$ cat config.mk
export PLATFORM = asap7
export DESIGN_NAME = llr_fetch
export DESIGN_NICKNAME = d
export VERILOG_FILES = /design/src/rtl/llr_fetch_pkg.sv /design/src/rtl/llr_word_buffer.sv /design/src/rtl/llr_fetch.sv
export SDC_FILE = /design/constraint.sdc
export NUM_CORES = 1
export LEC_CHECK = 0
export BUFFER_PORTS_ARGS = -buffer_cell BUFx2_ASAP7_75t_R
export CAP_MARGIN = 20
export CORE_ASPECT_RATIO = 1.2
export CORE_MARGIN = 3
export CORE_UTILIZATION = 40
export CORNER = BC
export DETAILED_ROUTE_END_ITERATION = 12
export GPL_TIMING_DRIVEN = 0
export SLEW_MARGIN = 20
export SYNTH_ARGS = -nofsm -noshare
export SYNTH_HDL_FRONTEND = slang
export SYNTH_SLANG_ARGS = --single-unit
$ cat constraint.sdc
# times in ps, capacitances in fF
create_clock -name clk -period 240 [get_ports clk]
set_input_delay 48 -clock clk [delete_from_list [all_inputs] [get_ports clk]]
set_output_delay 48 -clock clk [all_outputs]
set_load 0.5 [all_outputs]
$ cat src/rtl/llr_fetch_pkg.sv
// Shared types and sizing for the LLR fetch path.
// Word packing, counts and FSM encoding.
package llr_fetch_pkg;

  localparam int LLR_WIDTH     = 8;
  localparam int WORDS_PER_MEM = 64;
  localparam int LLRS_PER_WORD = 4;
  localparam int NUM_MEMS      = 2;
  localparam int LLR_TOTAL     =
    NUM_MEMS * WORDS_PER_MEM * LLRS_PER_WORD;

  localparam int ADDR_W     = $clog2(WORDS_PER_MEM);
  localparam int SLOT_W     = $clog2(LLRS_PER_WORD);
  localparam int WORD_CNT_W = $clog2(NUM_MEMS * WORDS_PER_MEM);
  localparam int IDX_W      = $clog2(LLR_TOTAL);
  localparam int WORD_W     = LLR_WIDTH * LLRS_PER_WORD;

  // Slot s lives in bits [s*LLR_WIDTH +: LLR_WIDTH].
  typedef logic [LLRS_PER_WORD-1:0][LLR_WIDTH-1:0] llr_word_t;

  typedef enum logic [1:0] {
    ST_IDLE,
    ST_FETCH,
    ST_DRAIN,
    ST_DONE
  } fetch_state_e;

endpackage

$ cat src/rtl/llr_word_buffer.sv
// Two-entry word FIFO that hands out one LLR per pop.
// An entry frees when its last slot is popped.
module llr_word_buffer
  import llr_fetch_pkg::*;
(
  input  logic                 clk,
  input  logic                 rst_n,
  input  logic                 push,
  input  llr_word_t            push_data,
  input  logic                 pop,
  output logic [LLR_WIDTH-1:0] llr_data,
  output logic                 llr_valid,
  output logic                 word_free,
  output logic [1:0]           count
);

  llr_word_t mem_q [2];
  llr_word_t mem_d [2];
  logic wr_q, wr_d;
  logic rd_q, rd_d;
  logic [1:0] cnt_q, cnt_d;
  logic [SLOT_W-1:0] slot_q, slot_d;
  logic pop_ok;

  assign llr_valid = (cnt_q != 2'd0);
  assign pop_ok    = pop && llr_valid;
  assign word_free = pop_ok &&
    (slot_q == SLOT_W'(LLRS_PER_WORD - 1));
  assign llr_data  = llr_valid ? mem_q[rd_q][slot_q] : '0;
  assign count     = cnt_q;

  // Write on push, advance slot on pop, retire word on last slot.
  always_comb begin
    mem_d  = mem_q;
    wr_d   = wr_q;
    rd_d   = rd_q;
    slot_d = slot_q;
    if (push) begin
      mem_d[wr_q] = push_data;
      wr_d        = ~wr_q;
    end
    if (pop_ok) begin
      slot_d = slot_q + 1'b1;
    end
    if (word_free) begin
      rd_d = ~rd_q;
    end
    cnt_d = cnt_q + {1'b0, push} - {1'b0, word_free};
  end

  // Buffer state registers.
  always_ff @(posedge clk or negedge rst_n) begin
    if (!rst_n) begin
      for (int i = 0; i < 2; i++) begin
        mem_q[i] <= '0;
      end
      wr_q   <= 1'b0;
      rd_q   <= 1'b0;
      cnt_q  <= 2'd0;
      slot_q <= '0;
    end else begin
      mem_q  <= mem_d;
      wr_q   <= wr_d;
      rd_q   <= rd_d;
      cnt_q  <= cnt_d;
      slot_q <= slot_d;
    end
  end

endmodule

$ cat src/rtl/llr_fetch.sv
// Reads both LLR RAMs after llr_done and streams
// the 512 LLRs in index order over valid/ready.
module llr_fetch
  import llr_fetch_pkg::*;
(
  input  logic                 clk,
  input  logic                 rst,
  input  logic                 llr_done,
  output logic [ADDR_W-1:0]    llr_mem_r_addr,
  output logic                 llr_mem_1_r_enable,
  output logic                 llr_mem_2_r_enable,
  input  logic [WORD_W-1:0]    llr_mem_1_r_data,
  input  logic [WORD_W-1:0]    llr_mem_2_r_data,
  output logic [LLR_WIDTH-1:0] llr_out,
  output logic [IDX_W-1:0]     llr_out_idx,
  output logic                 llr_out_valid,
  output logic                 llr_out_last,
  input  logic                 llr_out_ready,
  output logic                 busy,
  output logic                 fetch_done
);

  fetch_state_e state_q, state_d;
  logic [WORD_CNT_W-1:0] rd_cnt_q, rd_cnt_d;
  logic [ADDR_W-1:0] addr_q, addr_d;
  logic [IDX_W-1:0] out_cnt_q, out_cnt_d;
  logic infl_q, infl_d;
  logic sel_q, sel_d;

  logic hs;
  logic issue;
  logic word_free;
  logic [1:0] buf_cnt;
  logic [1:0] occ;
  logic last_word;
  logic last_llr;
  llr_word_t push_data;

  // In-flight read counts against buffer space.
  assign occ = buf_cnt + {1'b0, infl_q};
  assign issue = (state_q == ST_FETCH) &&
    ((occ < 2'd2) || word_free);

  assign last_word = (rd_cnt_q ==
    WORD_CNT_W'(NUM_MEMS * WORDS_PER_MEM - 1));
  assign last_llr = (out_cnt_q == IDX_W'(LLR_TOTAL - 1));

  assign hs = llr_out_valid && llr_out_ready;

  // Top word-counter bit picks the RAM.
  assign llr_mem_1_r_enable = issue && !rd_cnt_q[WORD_CNT_W-1];
  assign llr_mem_2_r_enable = issue && rd_cnt_q[WORD_CNT_W-1];
  assign llr_mem_r_addr =
    issue ? rd_cnt_q[ADDR_W-1:0] : addr_q;

  assign push_data = sel_q ? llr_word_t'(llr_mem_2_r_data)
                           : llr_word_t'(llr_mem_1_r_data);

  assign llr_out_idx  = out_cnt_q;
  assign llr_out_last = llr_out_valid && last_llr;
  assign busy = (state_q == ST_FETCH) || (state_q == ST_DRAIN);
  assign fetch_done = (state_q == ST_DONE);

  llr_word_buffer u_buf (
    .clk       (clk),
    .rst_n     (rst),
    .push      (infl_q),
    .push_data (push_data),
    .pop       (hs),
    .llr_data  (llr_out),
    .llr_valid (llr_out_valid),
    .word_free (word_free),
    .count     (buf_cnt)
  );

  // Next state, read address generation and output counting.
  always_comb begin
    state_d   = state_q;
    rd_cnt_d  = rd_cnt_q;
    addr_d    = addr_q;
    out_cnt_d = out_cnt_q;
    infl_d    = issue;
    sel_d     = issue ? rd_cnt_q[WORD_CNT_W-1] : sel_q;
    if (hs) begin
      out_cnt_d = out_cnt_q + 1'b1;
    end
    if (issue) begin
      rd_cnt_d = rd_cnt_q + 1'b1;
      addr_d   = rd_cnt_q[ADDR_W-1:0];
    end
    unique case (state_q)
      ST_IDLE: begin
        if (llr_done) begin
          state_d   = ST_FETCH;
          rd_cnt_d  = '0;
          out_cnt_d = '0;
        end
      end
      ST_FETCH: begin
        if (issue && last_word) begin
          state_d = ST_DRAIN;
        end
      end
      ST_DRAIN: begin
        if (hs && last_llr) begin
          state_d = ST_DONE;
        end
      end
      ST_DONE: begin
        state_d = ST_IDLE;
      end
      default: begin
        state_d = ST_IDLE;
      end
    endcase
  end

  // Control registers.
  always_ff @(posedge clk or negedge rst) begin
    if (!rst) begin
      state_q   <= ST_IDLE;
      rd_cnt_q  <= '0;
      addr_q    <= '0;
      out_cnt_q <= '0;
      infl_q    <= 1'b0;
      sel_q     <= 1'b0;
    end else begin
      state_q   <= state_d;
      rd_cnt_q  <= rd_cnt_d;
      addr_q    <= addr_d;
      out_cnt_q <= out_cnt_d;
      infl_q    <= infl_d;
      sel_q     <= sel_d;
    end
  end

endmodule

* Yosys cells after proc, flatten, opt, wreduce, memory -nomap -nowiden
Cells that the tools add are included.
** Word-level totals
- Input port bits :: 68
- Memory bits (writable) :: 0
- Output and inout port bits :: 29
- Bits in registers :: 96
- Bits in latches :: 0
- ROM bits :: 0
- Memories :: 0
** Cells by class
- Magnitude comparators :: 5
- Bitwise gates (word level) :: 4
- Shift-type cells :: 0
- Reductions and logical operators :: 16
- Equality and inequality tests :: 9
- Div/mod/pow operators :: 0
- Muxes and demuxes :: 21
- $add $sub $neg :: 5
- Multipliers :: 0
** Operator list (number)
- two-way mux 32 bit :: 5
- bitwise mux 64 bit :: 1
- demux 32 bit (select 1 bit) :: 1
- two-way mux 9 bit :: 3
- two-way mux 7 bit :: 3
- binary-select mux 8 bit (select 2 bit) :: 1
- two-way mux 8 bit :: 2
- logical AND 1 bit :: 10
- adder 9 x 1 -> 9 bit (second input constant) :: 1
- == test 9 bit (second input constant) :: 1
- one-hot mux 2 bit (4 select lines) :: 1
- adder 7 x 1 -> 7 bit (second input constant) :: 1
- == test 7 bit (second input constant) :: 1
- == test 2 bit (second input constant) :: 3
- two-way mux 2 bit :: 3
- two-way mux 6 bit :: 1
- >= comparator 2 bit (second input constant) :: 2
- inequality test 2 x 1 -> 1 bit (second input constant) :: 2
- inverter 1 -> 2 bit :: 2
- less-than comparator 2 x 3 -> 1 bit (second input constant) :: 1
- AND reduction 3 bit :: 1
- adder 2 x 1 -> 2 bit :: 1
- adder 2 x 1 -> 2 bit (second input constant) :: 1
- == test 2 x 1 -> 1 bit (second input constant) :: 1
- other kinds (9) :: 11

* Logic depth before layout (Yosys ltp)
Gate-level depths: netlist of the first run.
- Word-level depth :: 9
- Gate-level depth with buffers :: 6

* Hierarchy
From an unflattened synthesis of the first run, not the netlist that was laid out.
** Second synthesis, totals
- Cell total of the unflattened synthesis :: 568
- Area, all modules :: 78.047 µm²
** Modules (own cells, without submodules)
- llr_word_buffer :: cells an instance 371, seq. area each 26.536 µm², times used 1, area an instance 52.925 µm²
- llr_fetch :: cells an instance 197, seq. area each 9.856 µm², times used 1, area an instance 25.121 µm²

* Least setup slack after synthesis of the first run
No wires, ideal clock.
- Path kind :: reg2out
- From :: register u_buf.slot_q[0]
- To :: output llr_out[3]
- Buffers on the path :: 2
- Data required time :: 192.0 ps
- Arrival time :: 169.0 ps
- Cell stages (with the launch flop) :: 7
- Setup slack :: 23.0 ps
- Cell sequence :: DFFASRHQNx1 -> BUFx3 -> BUFx3 -> NAND2x1 -> OA211x2 -> AO21x1 -> OA211x2
** Between the ends
- Word-level cells in the longest chain between the ends :: 3
** RTL lines
- start, declared :: line llr_word_buffer.sv:22 : logic [SLOT_W-1:0] slot_q, slot_d;
- start signal, assigned :: line llr_word_buffer.sv:66 : slot_q <= slot_d;
- binary-select mux 8 bit (select 2 bit) :: line llr_word_buffer.sv:29 : assign llr_data = llr_valid ? mem_q[rd_q][slot_q] : '0;
- two-way mux 8 bit (implied by the code) :: line llr_word_buffer.sv:29
- two-way mux 8 bit :: line llr_word_buffer.sv:29
- end, declared :: line llr_fetch.sv:14 : output logic [LLR_WIDTH-1:0] llr_out,
No other way between the ends. The select of a mux whose other input is x is not followed.

* Final worst setup path of the first run
- From :: register u_buf.slot_q[0]
- To :: output llr_out[1]
Same word-level chain as after synthesis.

==> results of run 1 <==
==> worst max path at each step <==
stage	from	endpoint	slack, ps
after floorplan	u_buf.slot_q[0]	llr_out[3]	23
after global placement	u_buf.rd_q	llr_out[5]	-10
after detailed placement	u_buf.rd_q	llr_out[5]	-12
after CTS	u_buf.slot_q[0]	llr_out[5]	-43
after global routing	u_buf.slot_q[0]	llr_out[5]	-51
final	u_buf.slot_q[0]	llr_out[1]	-46
==> metal layers <==
layer	vias up	routed length (um)	global-route usage (%)
M7	-	0	0
M6	0	0	0
M5	2	154	3.291
M4	95	184	2.124
M3	294	1037	12.87
M2	3357	767	12.64
M1	2296	-	-
==> cells in the final DEF, fill, tap and decap left out, types with 2 or more instances in the layout <==
master,instances
TIEHIx1_ASAP7_75t_R,96
AOI211x1_ASAP7_75t_R,2
BUFx2_ASAP7_75t_R,107
AND4x1_ASAP7_75t_R,2
BUFx16f_ASAP7_75t_R,2
AO21x1_ASAP7_75t_R,67
AND3x1_ASAP7_75t_R,13
NOR3x1_ASAP7_75t_R,2
AND3x4_ASAP7_75t_R,2
INVx4_ASAP7_75t_R,2
OR5x1_ASAP7_75t_R,3
BUFx4_ASAP7_75t_R,9
DFFASRHQNx1_ASAP7_75t_R,96
OA21x2_ASAP7_75t_R,69
NAND2x2_ASAP7_75t_R,4
BUFx4f_ASAP7_75t_R,3
OA211x2_ASAP7_75t_R,35
INVx1_ASAP7_75t_R,52
BUFx3_ASAP7_75t_R,45
NAND2x1_ASAP7_75t_R,73
NOR2x1_ASAP7_75t_R,14
BUFx6f_ASAP7_75t_R,9
AOI21x1_ASAP7_75t_R,11
OR4x1_ASAP7_75t_R,6
OR2x2_ASAP7_75t_R,4
OR3x1_ASAP7_75t_R,16
XNOR2x2_ASAP7_75t_R,8
AND2x2_ASAP7_75t_R,37
XOR2x2_ASAP7_75t_R,3
OAI21x1_ASAP7_75t_R,8
==> stage by stage <==
step	TNS [ps]	setup WS [ps]	util [%]	power, mW
floorplan	0	22.96	-	3.253
global placement	-58.08	-10.18	48.43	3.702
detailed placement	-68.28	-12.06	48.77	3.730
CTS	-545.4	-42.89	51.28	4.331
global route	-704.1	-51.04	51.71	4.538
finish	-590.9	-45.86	51.71	4.374
==> logic make-up after synthesis <==
kind of cell / count (synthesis) / share of synthesized area, %
compound gates: 195 / 25.11
simple gates: 178 / 20.07
flops: 96 / 45.62
buf+inv: 95 / 6.927
xor+xnor: 11 / 2.212
other cells: 1 / 0.05483
==> synth_stat cells <==
library cell and number:
AND2x2_ASAP7_75t_R 38, AND3x1_ASAP7_75t_R 15, AND4x1_ASAP7_75t_R 2, AND5x1_ASAP7_75t_R 1
AO211x2_ASAP7_75t_R 1, AO21x1_ASAP7_75t_R 67, AO21x2_ASAP7_75t_R 1, AOI211x1_ASAP7_75t_R 2
AOI21x1_ASAP7_75t_R 11, BUFx2_ASAP7_75t_R 33, BUFx3_ASAP7_75t_R 7, BUFx6f_ASAP7_75t_R 1
DFFASRHQNx1_ASAP7_75t_R 96, INVx1_ASAP7_75t_R 54, NAND2x1_ASAP7_75t_R 76, NOR2x1_ASAP7_75t_R 14
NOR2x2_ASAP7_75t_R 1, NOR3x1_ASAP7_75t_R 2, OA211x2_ASAP7_75t_R 35, OA21x2_ASAP7_75t_R 69
OAI21x1_ASAP7_75t_R 8, OAI22x1_ASAP7_75t_R 1, OR2x2_ASAP7_75t_R 4, OR3x1_ASAP7_75t_R 16
OR4x1_ASAP7_75t_R 6, OR5x1_ASAP7_75t_R 3, TIEHIx1_ASAP7_75t_R 1, XNOR2x2_ASAP7_75t_R 8
XOR2x2_ASAP7_75t_R 3
==> power by group <==
group	leakage, nW	total [mW]	switching (mW)	internal, mW
combinational	39.1	2.72	1.20	1.52
clock	1.27	0.352	0.200	0.152
sequential	11.4	1.30	0.243	1.06
==> registers in the layout, indices dropped and copies added (netlist names) <==
name	cells
state_q	2
llr_out_idx	9
u_buf.mem_q	64
u_buf.wr_q	1
addr_q	6
sel_q	1
infl_q	1
u_buf.count	2
u_buf.slot_q	2
rd_cnt_q	7
u_buf.rd_q	1
==> cell type report <==
class | instances | area, um^2 | share of cell area (%)
plain buffers | 41 | 3.674 | 3.656
clock buffers | 13 | 1.473 | 1.465
clock inverters | 2 | 0.1604 | 0.1596
inverters | 54 | 2.420 | 2.409
multi-input cells | 385 | 38.42 | 38.23
flip-flops and latches | 96 | 36.39 | 36.22
well taps | 112 | 3.266 | 3.250
tie cells | 96 | 4.199 | 4.179
repair buffers | 124 | 10.48 | 10.43
==> worst reg2reg max path, delay by kind of cell (launching register included) <==
family / cells / stage delay (ps)
flops: 1 / 57
compound gates: 2 / 67
buf+inv: 3 / 50
simple gates: 2 / 52
==> repair_timing <==
item                                    CTS  global route
hold endpoints to repair                  3             0
hold buffers                              1             0
setup buffers                            17             7
gates resized for setup                  44             8
endpoints found under the setup margin   17            17
pin swaps                                 4             4
gates cloned                              3             0
==> impl_table.tex, run 1 <==
\begin{tabular}{lr}
\hline
Metric & Value \\
\hline
\multicolumn{2}{l}{\textbf{Timing}} \\
\quad Final Skew & 3.176 ps \\
\quad Slew @ Worst Pin & 99.49 ps \\
\quad Worst slew margin relative to its limit & 68.91\% \\
\quad Worst Slack Setup Final & -45.86 ps \\
\quad Final-report setup violation count & 16 \\
\quad Max frequency & 3498 MHz \\
\quad Max-slew violation count & 0 \\
\quad Share of the clock period used by the worst path & 119.1\% \\
\quad Number of endpoints with negative hold slack in the final report & 0 \\
\quad Final critical path time including I/O delays and setup & 285.9 ps \\
\quad Hold\_ws & 10.48 ps \\
\quad RSZ-0062 raised after global routing & yes \\
\multicolumn{2}{l}{\textbf{Drt}} \\
\quad DRT antenna net count & 0 \\
\quad \# DRC & 0 \\
\quad Vias per std cell & 6.548 \\
\quad Average wire per cell in the routed design & 2.322 um \\
\quad Count of TritonRoute iterations in the first routing pass & 4 \\
\quad Final wirelength & 2143 um \\
\quad Vias after detailed routing & 6044 \\
\quad Number of violations reported at the end of detailed-routing iteration 0 & 145 \\
\multicolumn{2}{l}{\textbf{Status}} \\
\quad Run status & finished, violations left \\
\quad Violated checks & negative setup slack \\
\multicolumn{2}{l}{\textbf{Worst hold path}} \\
\quad Worst hold path type & in -> async \\
\multicolumn{2}{l}{\textbf{Placed design}} \\
\quad Area after detailed placement & 94.77 um\^{}2 \\
\quad Cell count after placement & 880 \\
\quad \# port buffers & 95 \\
\quad Routability Congestion & 0.5581 \\
\quad Detailed Place HPWL & 1625 um \\
\multicolumn{2}{l}{\textbf{Yosys}} \\
\quad Yosys synthesis warning count & 1 \\
\quad Register bit count reported by yosys & 96 \\
\quad Share of Yosys cell area claimed by the top area cell type & 45.62\% \\
\quad Leading area contributor after synthesis & DFFASRHQNx1\_ASAP7\_75t\_R \\
\quad Netlist area before placement & 79.77 um\^{}2 \\
\quad Synthesized area per cell & 0.1385 um\^{}2 \\
\quad Dominant cells by area after synthesis & DFFASRHQNx1\_ASAP7\_75t\_R (46\%), OA21x2\_ASAP7\_75t\_R (8.8\%), NAND2x1\_ASAP7\_75t\_R (8.3\%) \\
\quad Unique cell type count in the Yosys netlist & 29 \\
\quad Sequential share of the synthesized area & 45.62\% \\
\quad Count of mapped cells out of synthesis & 576 \\
\multicolumn{2}{l}{\textbf{Clock tree}} \\
\quad CTS tree & built \\
\quad Clk Tree Root Cell & BUFx4\_ASAP7\_75t\_R \\
\quad Clock-pin slew reported for the worst setup and hold paths after clock tree synthesis & 22 ps \\
\quad H-tree levels & 3 \\
\quad Number of buffers created by CTS & 9 \\
\quad CTS Sinks & 96 \\
\quad Bufs on Longest Clock Path & 2 \\
\quad Worst skew pair latency & 50 ps \\
\multicolumn{2}{l}{\textbf{Critical path}} \\
\quad Top delay family on crit path & flip-flops \\
\quad Number of stages on the worst setup path & 7 \\
\quad Kind of end point of the critical path & primary output \\
\quad Cell type with the highest occurrence count on the critical path & OA211x2\_ASAP7\_75t\_R \\
\quad Critical path class & reg -> out \\
\quad Critical path cell sequence & BUFx6f > BUFx12f > NAND2x1 > OA211x2 > OR3x1 > OA211x2 > BUFx3 \\
\quad Slack of the worst reg-to-reg path & 13 ps \\
\quad Critical-path cell with the highest stage delay & DFFASRHQNx1\_ASAP7\_75t\_R \\
\quad Number of cell instances on the worst register-to-register path & 7 \\
\quad Required time of the critical path & 192 ps \\
\quad Worst Path Buf+Inv & 3 \\
\quad Arr. time, crit path & 238 ps \\
\quad Startpoint of the worst-slack reg-to-reg timing path & u\_buf.slot\_q[0] \\
\quad Reg-to-Reg End & state\_q[0] \\
\quad Critical Path Fanout Max & 7 \\
\quad Largest stage delay on the critical path & 57 ps \\
\quad Element type at the critical path start & flip-flop \\
\multicolumn{2}{l}{\textbf{Power}} \\
\quad Peak ir drop on the vdd network & 8818 uV \\
\quad Pwr per Cell Area & 43530 nW/um\^{}2 \\
\quad Static leakage power & 51.81 nW \\
\multicolumn{2}{l}{\textbf{Floorplanning}} \\
\quad Number of placement rows & 56 \\
\quad Number of top-level pins & 97 \\
\quad Floorplan die height & 21.47 um \\
\quad Floorplan die area & 405.6 um\^{}2 \\
\quad Starting utilization of the core area & 41.05\% \\
\quad Chip width & 18.89 um \\
\quad Core Footprint & 194.3 um\^{}2 \\
\multicolumn{2}{l}{\textbf{Cells and area}} \\
\quad FILL cells & 1070 \\
\quad Final Instance Count excl. Fillers & 923 \\
\quad Cell area after layout & 100.5 um\^{}2 \\
\quad Final-stage net count & 875 \\
\quad Number of antenna cells inserted & 0 \\
\quad Share of final-layout standard cells stronger than drive strength 1 & 42.91\% \\
\quad Layout area overhead & 25.97\% \\
\multicolumn{2}{l}{\textbf{Job}} \\
\quad Max capacitance violation total & 0 \\
\multicolumn{2}{l}{\textbf{Global route}} \\
\quad Combined global-route utilization of all metal layers & 6.334\% \\
\quad GR Overflow Total & 0 \\
\quad Number of global-route vias before repair & 5968 \\
\quad Pin count of the biggest net entering global routing & 49 \\
\quad First-pass GRT wire length & 3251 um \\
\hline
\end{tabular}
(Power assumes the default switching activity.)
==> run 2, diff against run 1 <==
--- a/config.mk
+++ b/config.mk
@@ -5,6 +5,7 @@
 export SDC_FILE = /design/constraint.sdc
 export NUM_CORES = 1
 export LEC_CHECK = 0
+export ABC_CLOCK_PERIOD_IN_PS = 240
 export BUFFER_PORTS_ARGS = -buffer_cell BUFx2_ASAP7_75t_R
 export CAP_MARGIN = 20
 export CORE_ASPECT_RATIO = 1.2
@@ -13,6 +14,7 @@
 export CORNER = BC
 export DETAILED_ROUTE_END_ITERATION = 12
 export GPL_TIMING_DRIVEN = 0
+export MAX_ROUTING_LAYER = M5
 export SLEW_MARGIN = 20
 export SYNTH_ARGS = -nofsm -noshare
 export SYNTH_HDL_FRONTEND = slang
==> impl_table.tex, run 2 (same netlist as run 1, synthesis figures left out) <==
\begin{tabular}{lr}
\hline
Metric & Value \\
\hline
\multicolumn{2}{l}{\textbf{Timing}} \\
\quad Max-slew violation count & 0 (unchanged) \\
\quad Worst slew margin relative to its limit & 68.73\% (-0.18 points) \\
\quad Setup TNS after final layout & -589.3 ps (+1.642 ps) \\
\quad Max frequency & 3510 MHz (+0.34\%) \\
\quad Share of the clock period used by the worst path & 118.7\% (-0.40 points) \\
\quad Worst Slack Setup Final & -44.89 ps (+0.9690 ps) \\
\quad Final critical path time including I/O delays and setup & 284.9 ps (-0.9690 ps) \\
\quad RSZ-0062 raised after global routing & yes \\
\quad Slew @ Worst Pin & 100.1 ps (+0.5719 ps) \\
\quad Number of endpoints with negative hold slack in the final report & 0 (unchanged) \\
\quad Final-report setup violation count & 17 (+1) \\
\quad Final Skew & 3.582 ps (+0.4063 ps) \\
\quad Hold\_ws & 10.49 ps (+0.01430 ps) \\
\multicolumn{2}{l}{\textbf{Cells and area}} \\
\quad Sequential cell area & 36.39 um\^{}2 (unchanged) \\
\quad Final-stage net count & 875 (unchanged) \\
\quad Final Instance Count excl. Fillers & 923 (unchanged) \\
\quad Register with the most flip-flops & u\_buf.mem\_q \\
\quad Number of flip-flops in the largest register & 64 (unchanged) \\
\quad Cell area after layout & 100.5 um\^{}2 (unchanged) \\
\quad Leading cell types in the layout, fill and taps excluded & BUFx2\_ASAP7\_75t\_R (107), DFFASRHQNx1\_ASAP7\_75t\_R (96), TIEHIx1\_ASAP7\_75t\_R (96) \\
\quad Fraction of the core area covered by cells at the end of the flow & 51.71\% (unchanged) \\
\quad Most common cell after layout, fill and taps aside & BUFx2\_ASAP7\_75t\_R \\
\quad Share of final-layout standard cells stronger than drive strength 1 & 42.91\% (unchanged) \\
\quad Layout area overhead & 25.97\% (unchanged) \\
\quad FILL cells & 1070 (unchanged) \\
\quad Area occupied by multi-input gates & 38.42 um\^{}2 (unchanged) \\
\quad Number of antenna cells inserted & 0 (unchanged) \\
\multicolumn{2}{l}{\textbf{Clock tree}} \\
\quad Bufs on Longest Clock Path & 2 (unchanged) \\
\quad Number of buffers created by CTS & 9 (unchanged) \\
\quad Clock-pin slew reported for the worst setup and hold paths after clock tree synthesis & 22 ps (about the same) \\
\quad CTS Sinks & 96 (unchanged) \\
\quad H-tree levels & 3 (unchanged) \\
\quad Clk Tree Root Cell & BUFx4\_ASAP7\_75t\_R \\
\quad CTS tree & built \\
\quad Worst skew pair latency & 50 ps (about the same) \\
\multicolumn{2}{l}{\textbf{Power}} \\
\quad Final Total Pwr & 4.376 mW (about the same) \\
\quad Static leakage power & 51.81 nW (unchanged) \\
\quad Sequential share of power & 29.8\% (about the same) \\
\quad Switching power share of the total & 37.65\% (about the same) \\
\quad Combinational Power Share & 62.1\% (about the same) \\
\quad Switching power & 1.648 mW (about the same) \\
\quad Int Pwr & 2.728 mW (about the same) \\
\quad Peak ir drop on the vdd network & 8860 uV (+0.47\%) \\
\quad Pwr per Cell Area & 43550 nW/um\^{}2 (about the same) \\
\quad Clk network pwr share & 8.1\% (about the same) \\
\multicolumn{2}{l}{\textbf{Floorplanning}} \\
\quad Number of top-level pins & 97 (unchanged) \\
\quad Core Footprint & 194.3 um\^{}2 (unchanged) \\
\quad Chip width & 18.89 um (unchanged) \\
\quad Number of placement rows & 56 (unchanged) \\
\quad Floorplan die area & 405.6 um\^{}2 (unchanged) \\
\quad Starting utilization of the core area & 41.05\% (unchanged) \\
\quad Floorplan die height & 21.47 um (unchanged) \\
\multicolumn{2}{l}{\textbf{Critical path}} \\
\quad Startpoint of the worst-slack reg-to-reg timing path & u\_buf.slot\_q[0] \\
\quad Kind of end point of the critical path & primary output \\
\quad Timing startpoint of the critical path & u\_buf.slot\_q[0] \\
\quad Element type at the critical path start & flip-flop \\
\quad Slack of the worst reg-to-reg path & 12 ps (about the same) \\
\quad Arr. time, crit path & 237 ps (about the same) \\
\quad Critical Path Fanout Max & 7 (unchanged) \\
\quad Critical path class & reg -> out \\
\quad Required time of the critical path & 192 ps (about the same) \\
\multicolumn{2}{l}{\textbf{Global route}} \\
\quad Combined global-route utilization of all metal layers & 8.254\% (+1.9 points) \\
\quad First-pass GRT wire length & 3263 um (+0.37\%) \\
\quad Pin count of the biggest net entering global routing & 49 (unchanged) \\
\quad GR Overflow Total & 0 (unchanged) \\
\quad M4 Use GR & 1.915\% (-0.21 points) \\
\quad M2 layer usage reported by global route & 12.90\% (+0.26 points) \\
\quad M3 usage & 13.09\% (+0.21 points) \\
\quad Most Crowded Layer GR & M3 \\
\quad Number of global-route vias before repair & 5919 (-0.82\%) \\
\multicolumn{2}{l}{\textbf{Status}} \\
\quad Run status & finished, violations left \\
\quad Violated checks & negative setup slack \\
\multicolumn{2}{l}{\textbf{Drt}} \\
\quad Count of TritonRoute iterations in the first routing pass & 3 (-1) \\
\quad Number of violations reported at the end of detailed-routing iteration 0 & 126 (-13\%) \\
\quad Average wire per cell in the routed design & 2.323 um (about the same) \\
\quad \# DRC & 0 (unchanged) \\
\quad DRT antenna net count & 0 (unchanged) \\
\quad Final wirelength & 2144 um (about the same) \\
\quad Vias per std cell & 6.551 (about the same) \\
\quad Vias after detailed routing & 6047 (+0.050\%) \\
\multicolumn{2}{l}{\textbf{Placed design}} \\
\quad \# port buffers & 95 (unchanged) \\
\quad Area after detailed placement & 94.77 um\^{}2 (unchanged) \\
\quad Detailed Place HPWL & 1625 um (unchanged) \\
\quad Routability Congestion & 0.5811 (+4.1\%) \\
\quad Cell count after placement & 880 (unchanged) \\
\quad Post-placement setup slack & -12.10 ps (-0.04150 ps) \\
\multicolumn{2}{l}{\textbf{Job}} \\
\quad Max capacitance violation total & 0 (unchanged) \\
\multicolumn{2}{l}{\textbf{Worst hold path}} \\
\quad Worst hold path type & in -> async \\
\hline
\end{tabular}
## run 2: what timing repair did
| item | CTS | global route |
|---|---|---|
| hold buffers | 1 | 0 |
| endpoints found under the setup margin | 17 | 17 |
| pin swaps | 4 | 4 |
| hold endpoints to repair | 3 | 0 |
| cloned | 3 | 0 |
| setup buffers | 17 | 7 |
| resized for setup | 44 | 8 |
## run 2: power groups by stage
stage,clock network [mW],registers (mW),logic (mW)
CTS,0.356,1.30,2.67
detailed placement,0,1.33,2.40
global route,0.372,1.32,2.84
global placement,0,1.33,2.37
finish,0.354,1.30,2.72
floorplan,0,1.29,1.96
## run 2: area by class of cell
type	instances	share of cell area, %
inverters	54	2.409
clock inverters	2	0.1596
well taps	112	3.250
repair buffers	124	10.43
plain buffers	41	3.656
clock buffers	13	1.465
tie cells	96	4.179
flip-flops and latches	96	36.22
multi-input cells	385	38.23
## run 2: routing by layer
metal | up-vias | routed length, um
M1 | 2296 | -
M2 | 3371 | 773
M3 | 303 | 1053
M4 | 77 | 179
M5 | 0 | 137
M6 | 0 | 0
M7 | - | 0
## run 2: worst paths after layout
| kind | cells past startpoint | end |
|---|---|---|
| max in group asynchronous | 4 | addr_q[1] |
| worst max register to register | 7 | state_q[0] |
| min in group clk | 3 | u_buf.mem_q[59] |
| worst max-delay path | 7 | llr_out[2] |
| worst min-delay path | 2 | u_buf.mem_q[50] |
| worst min register to register | 1 | addr_q[3] |
## run 2: worst max-delay path: stages (launching register included)
cell                     delay [ps]
DFFASRHQNx1_ASAP7_75t_R          57
BUFx6f_ASAP7_75t_R               21
BUFx12f_ASAP7_75t_R              15
NAND2x2_ASAP7_75t_R               5
OA211x2_ASAP7_75t_R              25
OR3x1_ASAP7_75t_R                22
OA211x2_ASAP7_75t_R              27
BUFx3_ASAP7_75t_R                13
==> run 3, diff against run 2 <==
--- a/config.mk
+++ b/config.mk
@@ -5,8 +5,8 @@
 export SDC_FILE = /design/constraint.sdc
 export NUM_CORES = 1
 export LEC_CHECK = 0
-export ABC_CLOCK_PERIOD_IN_PS = 240
-export BUFFER_PORTS_ARGS = -buffer_cell BUFx2_ASAP7_75t_R
+export ABC_CLOCK_PERIOD_IN_PS = 340
+export BUFFER_PORTS_ARGS = -buffer_cell BUFx3_ASAP7_75t_R
 export CAP_MARGIN = 20
 export CORE_ASPECT_RATIO = 1.2
 export CORE_MARGIN = 3
==> constraint.sdc (replaced) <==
# times in ps, capacitances in fF
create_clock -name clk -period 340 [get_ports clk]
set_input_delay 68 -clock clk [delete_from_list [all_inputs] [get_ports clk]]
set_output_delay 68 -clock clk [all_outputs]
set_load 0.5 [all_outputs]
==> impl_table.tex, run 3 (same netlist as run 1, synthesis figures left out) <==
\begin{tabular}{lr}
\hline
Metric & Value \\
\hline
\multicolumn{2}{l}{\textbf{Worst hold path}} \\
\quad Worst hold path type & in -> async \\
\multicolumn{2}{l}{\textbf{Clock tree}} \\
\quad Bufs on Longest Clock Path & 2 (unchanged) \\
\quad Number of buffers inserted by hold repair at cts & 0 (-1) \\
\quad H-tree levels & 3 (unchanged) \\
\quad Number of buffers created by CTS & 9 (unchanged) \\
\quad Worst skew pair latency & 50 ps (about the same) \\
\quad CTS Sinks & 96 (unchanged) \\
\quad Clock-pin slew reported for the worst setup and hold paths after clock tree synthesis & 20 ps (about the same) \\
\quad Clk Tree Root Cell & BUFx4\_ASAP7\_75t\_R \\
\quad Number of post-CTS setup repair buffers & 0 (-17) \\
\quad CTS tree & built \\
\quad Post-cts sizing count & 0 (-100\%) \\
\multicolumn{2}{l}{\textbf{Drt}} \\
\quad Number of violations reported at the end of detailed-routing iteration 0 & 103 (-18\%) \\
\quad Total length of routed M3 wires & 1036 um (-1.6\%) \\
\quad Vias per std cell & 6.603 (+0.79\%) \\
\quad DRT antenna net count & 0 (unchanged) \\
\quad Count of TritonRoute iterations in the first routing pass & 4 (+1) \\
\quad Vias after detailed routing & 5910 (-2.3\%) \\
\quad \# DRC & 0 (unchanged) \\
\quad Final wirelength & 2091 um (-2.5\%) \\
\quad Average wire per cell in the routed design & 2.336 um (+0.58\%) \\
\quad M2 Routed Length & 764 um (-1.2\%) \\
\quad Detail Route M4 WL & 168 um (-6.1\%) \\
\multicolumn{2}{l}{\textbf{Global route}} \\
\quad M2 layer usage reported by global route & 12.58\% (-0.32 points) \\
\quad Combined global-route utilization of all metal layers & 8.053\% (-0.20 points) \\
\quad Pin count of the biggest net entering global routing & 50 (+2.0\%) \\
\quad First-pass GRT wire length & 3156 um (-3.3\%) \\
\quad Most Crowded Layer GR & M3 \\
\quad M3 usage & 12.78\% (-0.31 points) \\
\quad Number of global-route vias before repair & 5608 (-5.3\%) \\
\quad GR Overflow Total & 0 (unchanged) \\
\quad M4 Use GR & 1.982\% (+0.066 points) \\
\multicolumn{2}{l}{\textbf{Power}} \\
\quad Static leakage power & 49.68 nW (-4.1\%) \\
\quad Peak ir drop on the vdd network & 5825 uV (-34\%) \\
\quad Pwr per Cell Area & 29650 nW/um\^{}2 (-32\%) \\
\multicolumn{2}{l}{\textbf{Floorplanning}} \\
\quad Number of top-level pins & 97 (unchanged) \\
\quad Chip width & 18.89 um (unchanged) \\
\quad Floorplan die area & 405.6 um\^{}2 (unchanged) \\
\quad Floorplan die height & 21.47 um (unchanged) \\
\quad Starting utilization of the core area & 41.05\% (unchanged) \\
\quad Number of placement rows & 56 (unchanged) \\
\quad Core Footprint & 194.3 um\^{}2 (unchanged) \\
\multicolumn{2}{l}{\textbf{Cells and area}} \\
\quad Number of flip-flops in the largest register & 64 (unchanged) \\
\quad Most common cell after layout, fill and taps aside & BUFx3\_ASAP7\_75t\_R \\
\quad Final-stage net count & 847 (-3.2\%) \\
\quad Layout area overhead & 22.46\% \\
\quad Register with the most flip-flops & u\_buf.mem\_q \\
\quad Number of antenna cells inserted & 0 (unchanged) \\
\quad FILL cells & 1059 (-1.0\%) \\
\quad Leading cell types in the layout, fill and taps excluded & BUFx3\_ASAP7\_75t\_R (102), DFFASRHQNx1\_ASAP7\_75t\_R (96), TIEHIx1\_ASAP7\_75t\_R (96) \\
\quad Share of final-layout standard cells stronger than drive strength 1 & 39.97\% (-2.9 points) \\
\multicolumn{2}{l}{\textbf{Timing}} \\
\quad Worst Slack Setup Final & 12.44 ps (+57.33 ps) \\
\quad Final Skew & 3.740 ps (+0.1577 ps) \\
\quad Number of endpoints with negative hold slack in the final report & 0 (unchanged) \\
\quad RSZ-0062 raised after global routing & no \\
\quad Worst slew margin relative to its limit & 69.00\% (+0.27 points) \\
\quad Final-report setup violation count & 0 (-17) \\
\quad Max frequency & 3053 MHz \\
\quad Final critical path time including I/O delays and setup & 327.6 ps \\
\quad Slew @ Worst Pin & 99.19 ps (-0.8706 ps) \\
\quad Share of the clock period used by the worst path & 96.34\% \\
\quad Setup TNS after final layout & 0 ps (+589.3 ps) \\
\quad Max-slew violation count & 0 (unchanged) \\
\multicolumn{2}{l}{\textbf{Critical path}} \\
\quad Critical path class & reg -> out \\
\quad Critical Path Fanout Max & 10 (+3) \\
\quad Critical-path cell with the highest stage delay & DFFASRHQNx1\_ASAP7\_75t\_R \\
\quad Critical path cell sequence & INVx1 > BUFx2 > OA211x2 > OR3x1 > OA211x2 > BUFx3 \\
\quad Required time of the critical path & 272 ps (+80 ps) \\
\quad Kind of end point of the critical path & primary output \\
\quad Largest stage delay on the critical path & 61 ps (+4 ps) \\
\quad Element type at the critical path start & flip-flop \\
\quad Cell type with the highest occurrence count on the critical path & OA211x2\_ASAP7\_75t\_R \\
\quad Arr. time, crit path & 260 ps (+23 ps) \\
\multicolumn{2}{l}{\textbf{Placed design}} \\
\quad Post-placement setup slack & 69.41 ps (+81.51 ps) \\
\quad Detailed Place HPWL & 1610 um (-0.92\%) \\
\quad Routability Congestion & 0.5866 (+0.95\%) \\
\quad \# port buffers & 95 (unchanged) \\
\multicolumn{2}{l}{\textbf{Job}} \\
\quad Max capacitance violation total & 0 (unchanged) \\
\multicolumn{2}{l}{\textbf{Status}} \\
\quad Run status & completed \\
\hline
\end{tabular}
==> run 3: final cells by class <==
class / count / area (um^2) / area share [%]
multi-input combinational: 384 / 37.81 / 38.70
inverter: 54 / 2.362 / 2.418
clock inverter: 2 / 0.1750 / 0.1791
tie: 96 / 4.199 / 4.299
buffer: 41 / 3.164 / 3.239
sequential: 96 / 36.39 / 37.25
tap: 112 / 3.266 / 3.343
timing repair buffer: 97 / 8.952 / 9.164
clock buffer: 13 / 1.371 / 1.403
==> run 3: path summary, 6_finish.rpt <==
kind,start,end,slack (ps),depth (start not counted)
max,u_buf.rd_q,llr_out[6],12,6
min,rst,u_buf.mem_q[49],25,2
max reg2reg,infl_q,u_buf.mem_q[39],140,6
min reg2reg,addr_q[2],addr_q[2],37,1
max in group asynchronous,rst,addr_q[3],250,3
min in group clk,addr_q[2],addr_q[2],37,1
==> run 3: report_power, final <==
part	switching [mW]	internal, mW	total (mW)
registers	0.174	0.749	0.923
logic	0.797	0.938	1.73
clock network	0.140	0.0981	0.238
total	1.11	1.78	2.90
==> run 3: metrics by stage <==
step	instances	util [%]	cell area (um^2)	total power [mW]	hold WS [ps]
floorplan	671	-	83.92	2.296	36.42
global placement	878	49.14	95.50	2.655	37.40
detailed placement	880	49.47	96.14	2.677	38.00
CTS	895	50.27	97.69	2.911	25.42
global route	895	50.27	97.69	3.006	25.13
finish	895	50.27	97.69	2.896	25.16
==> run 3: critical path, delay by kind of cell, from the launching register on <==
kind            cells  cell delay (ps)
simple gates        1               20
flops               1               61
compound gates      2               58
buf+inv             3               70
==> run 3: routing by layer <==
metal / part of all wire, % / up-vias
M1: - / 2239
M2: 37 / 3293
M3: 50 / 301
M4: 8.0 / 77
M5: 5.9 / 0
M6: 0 / 0
M7: 0 / -
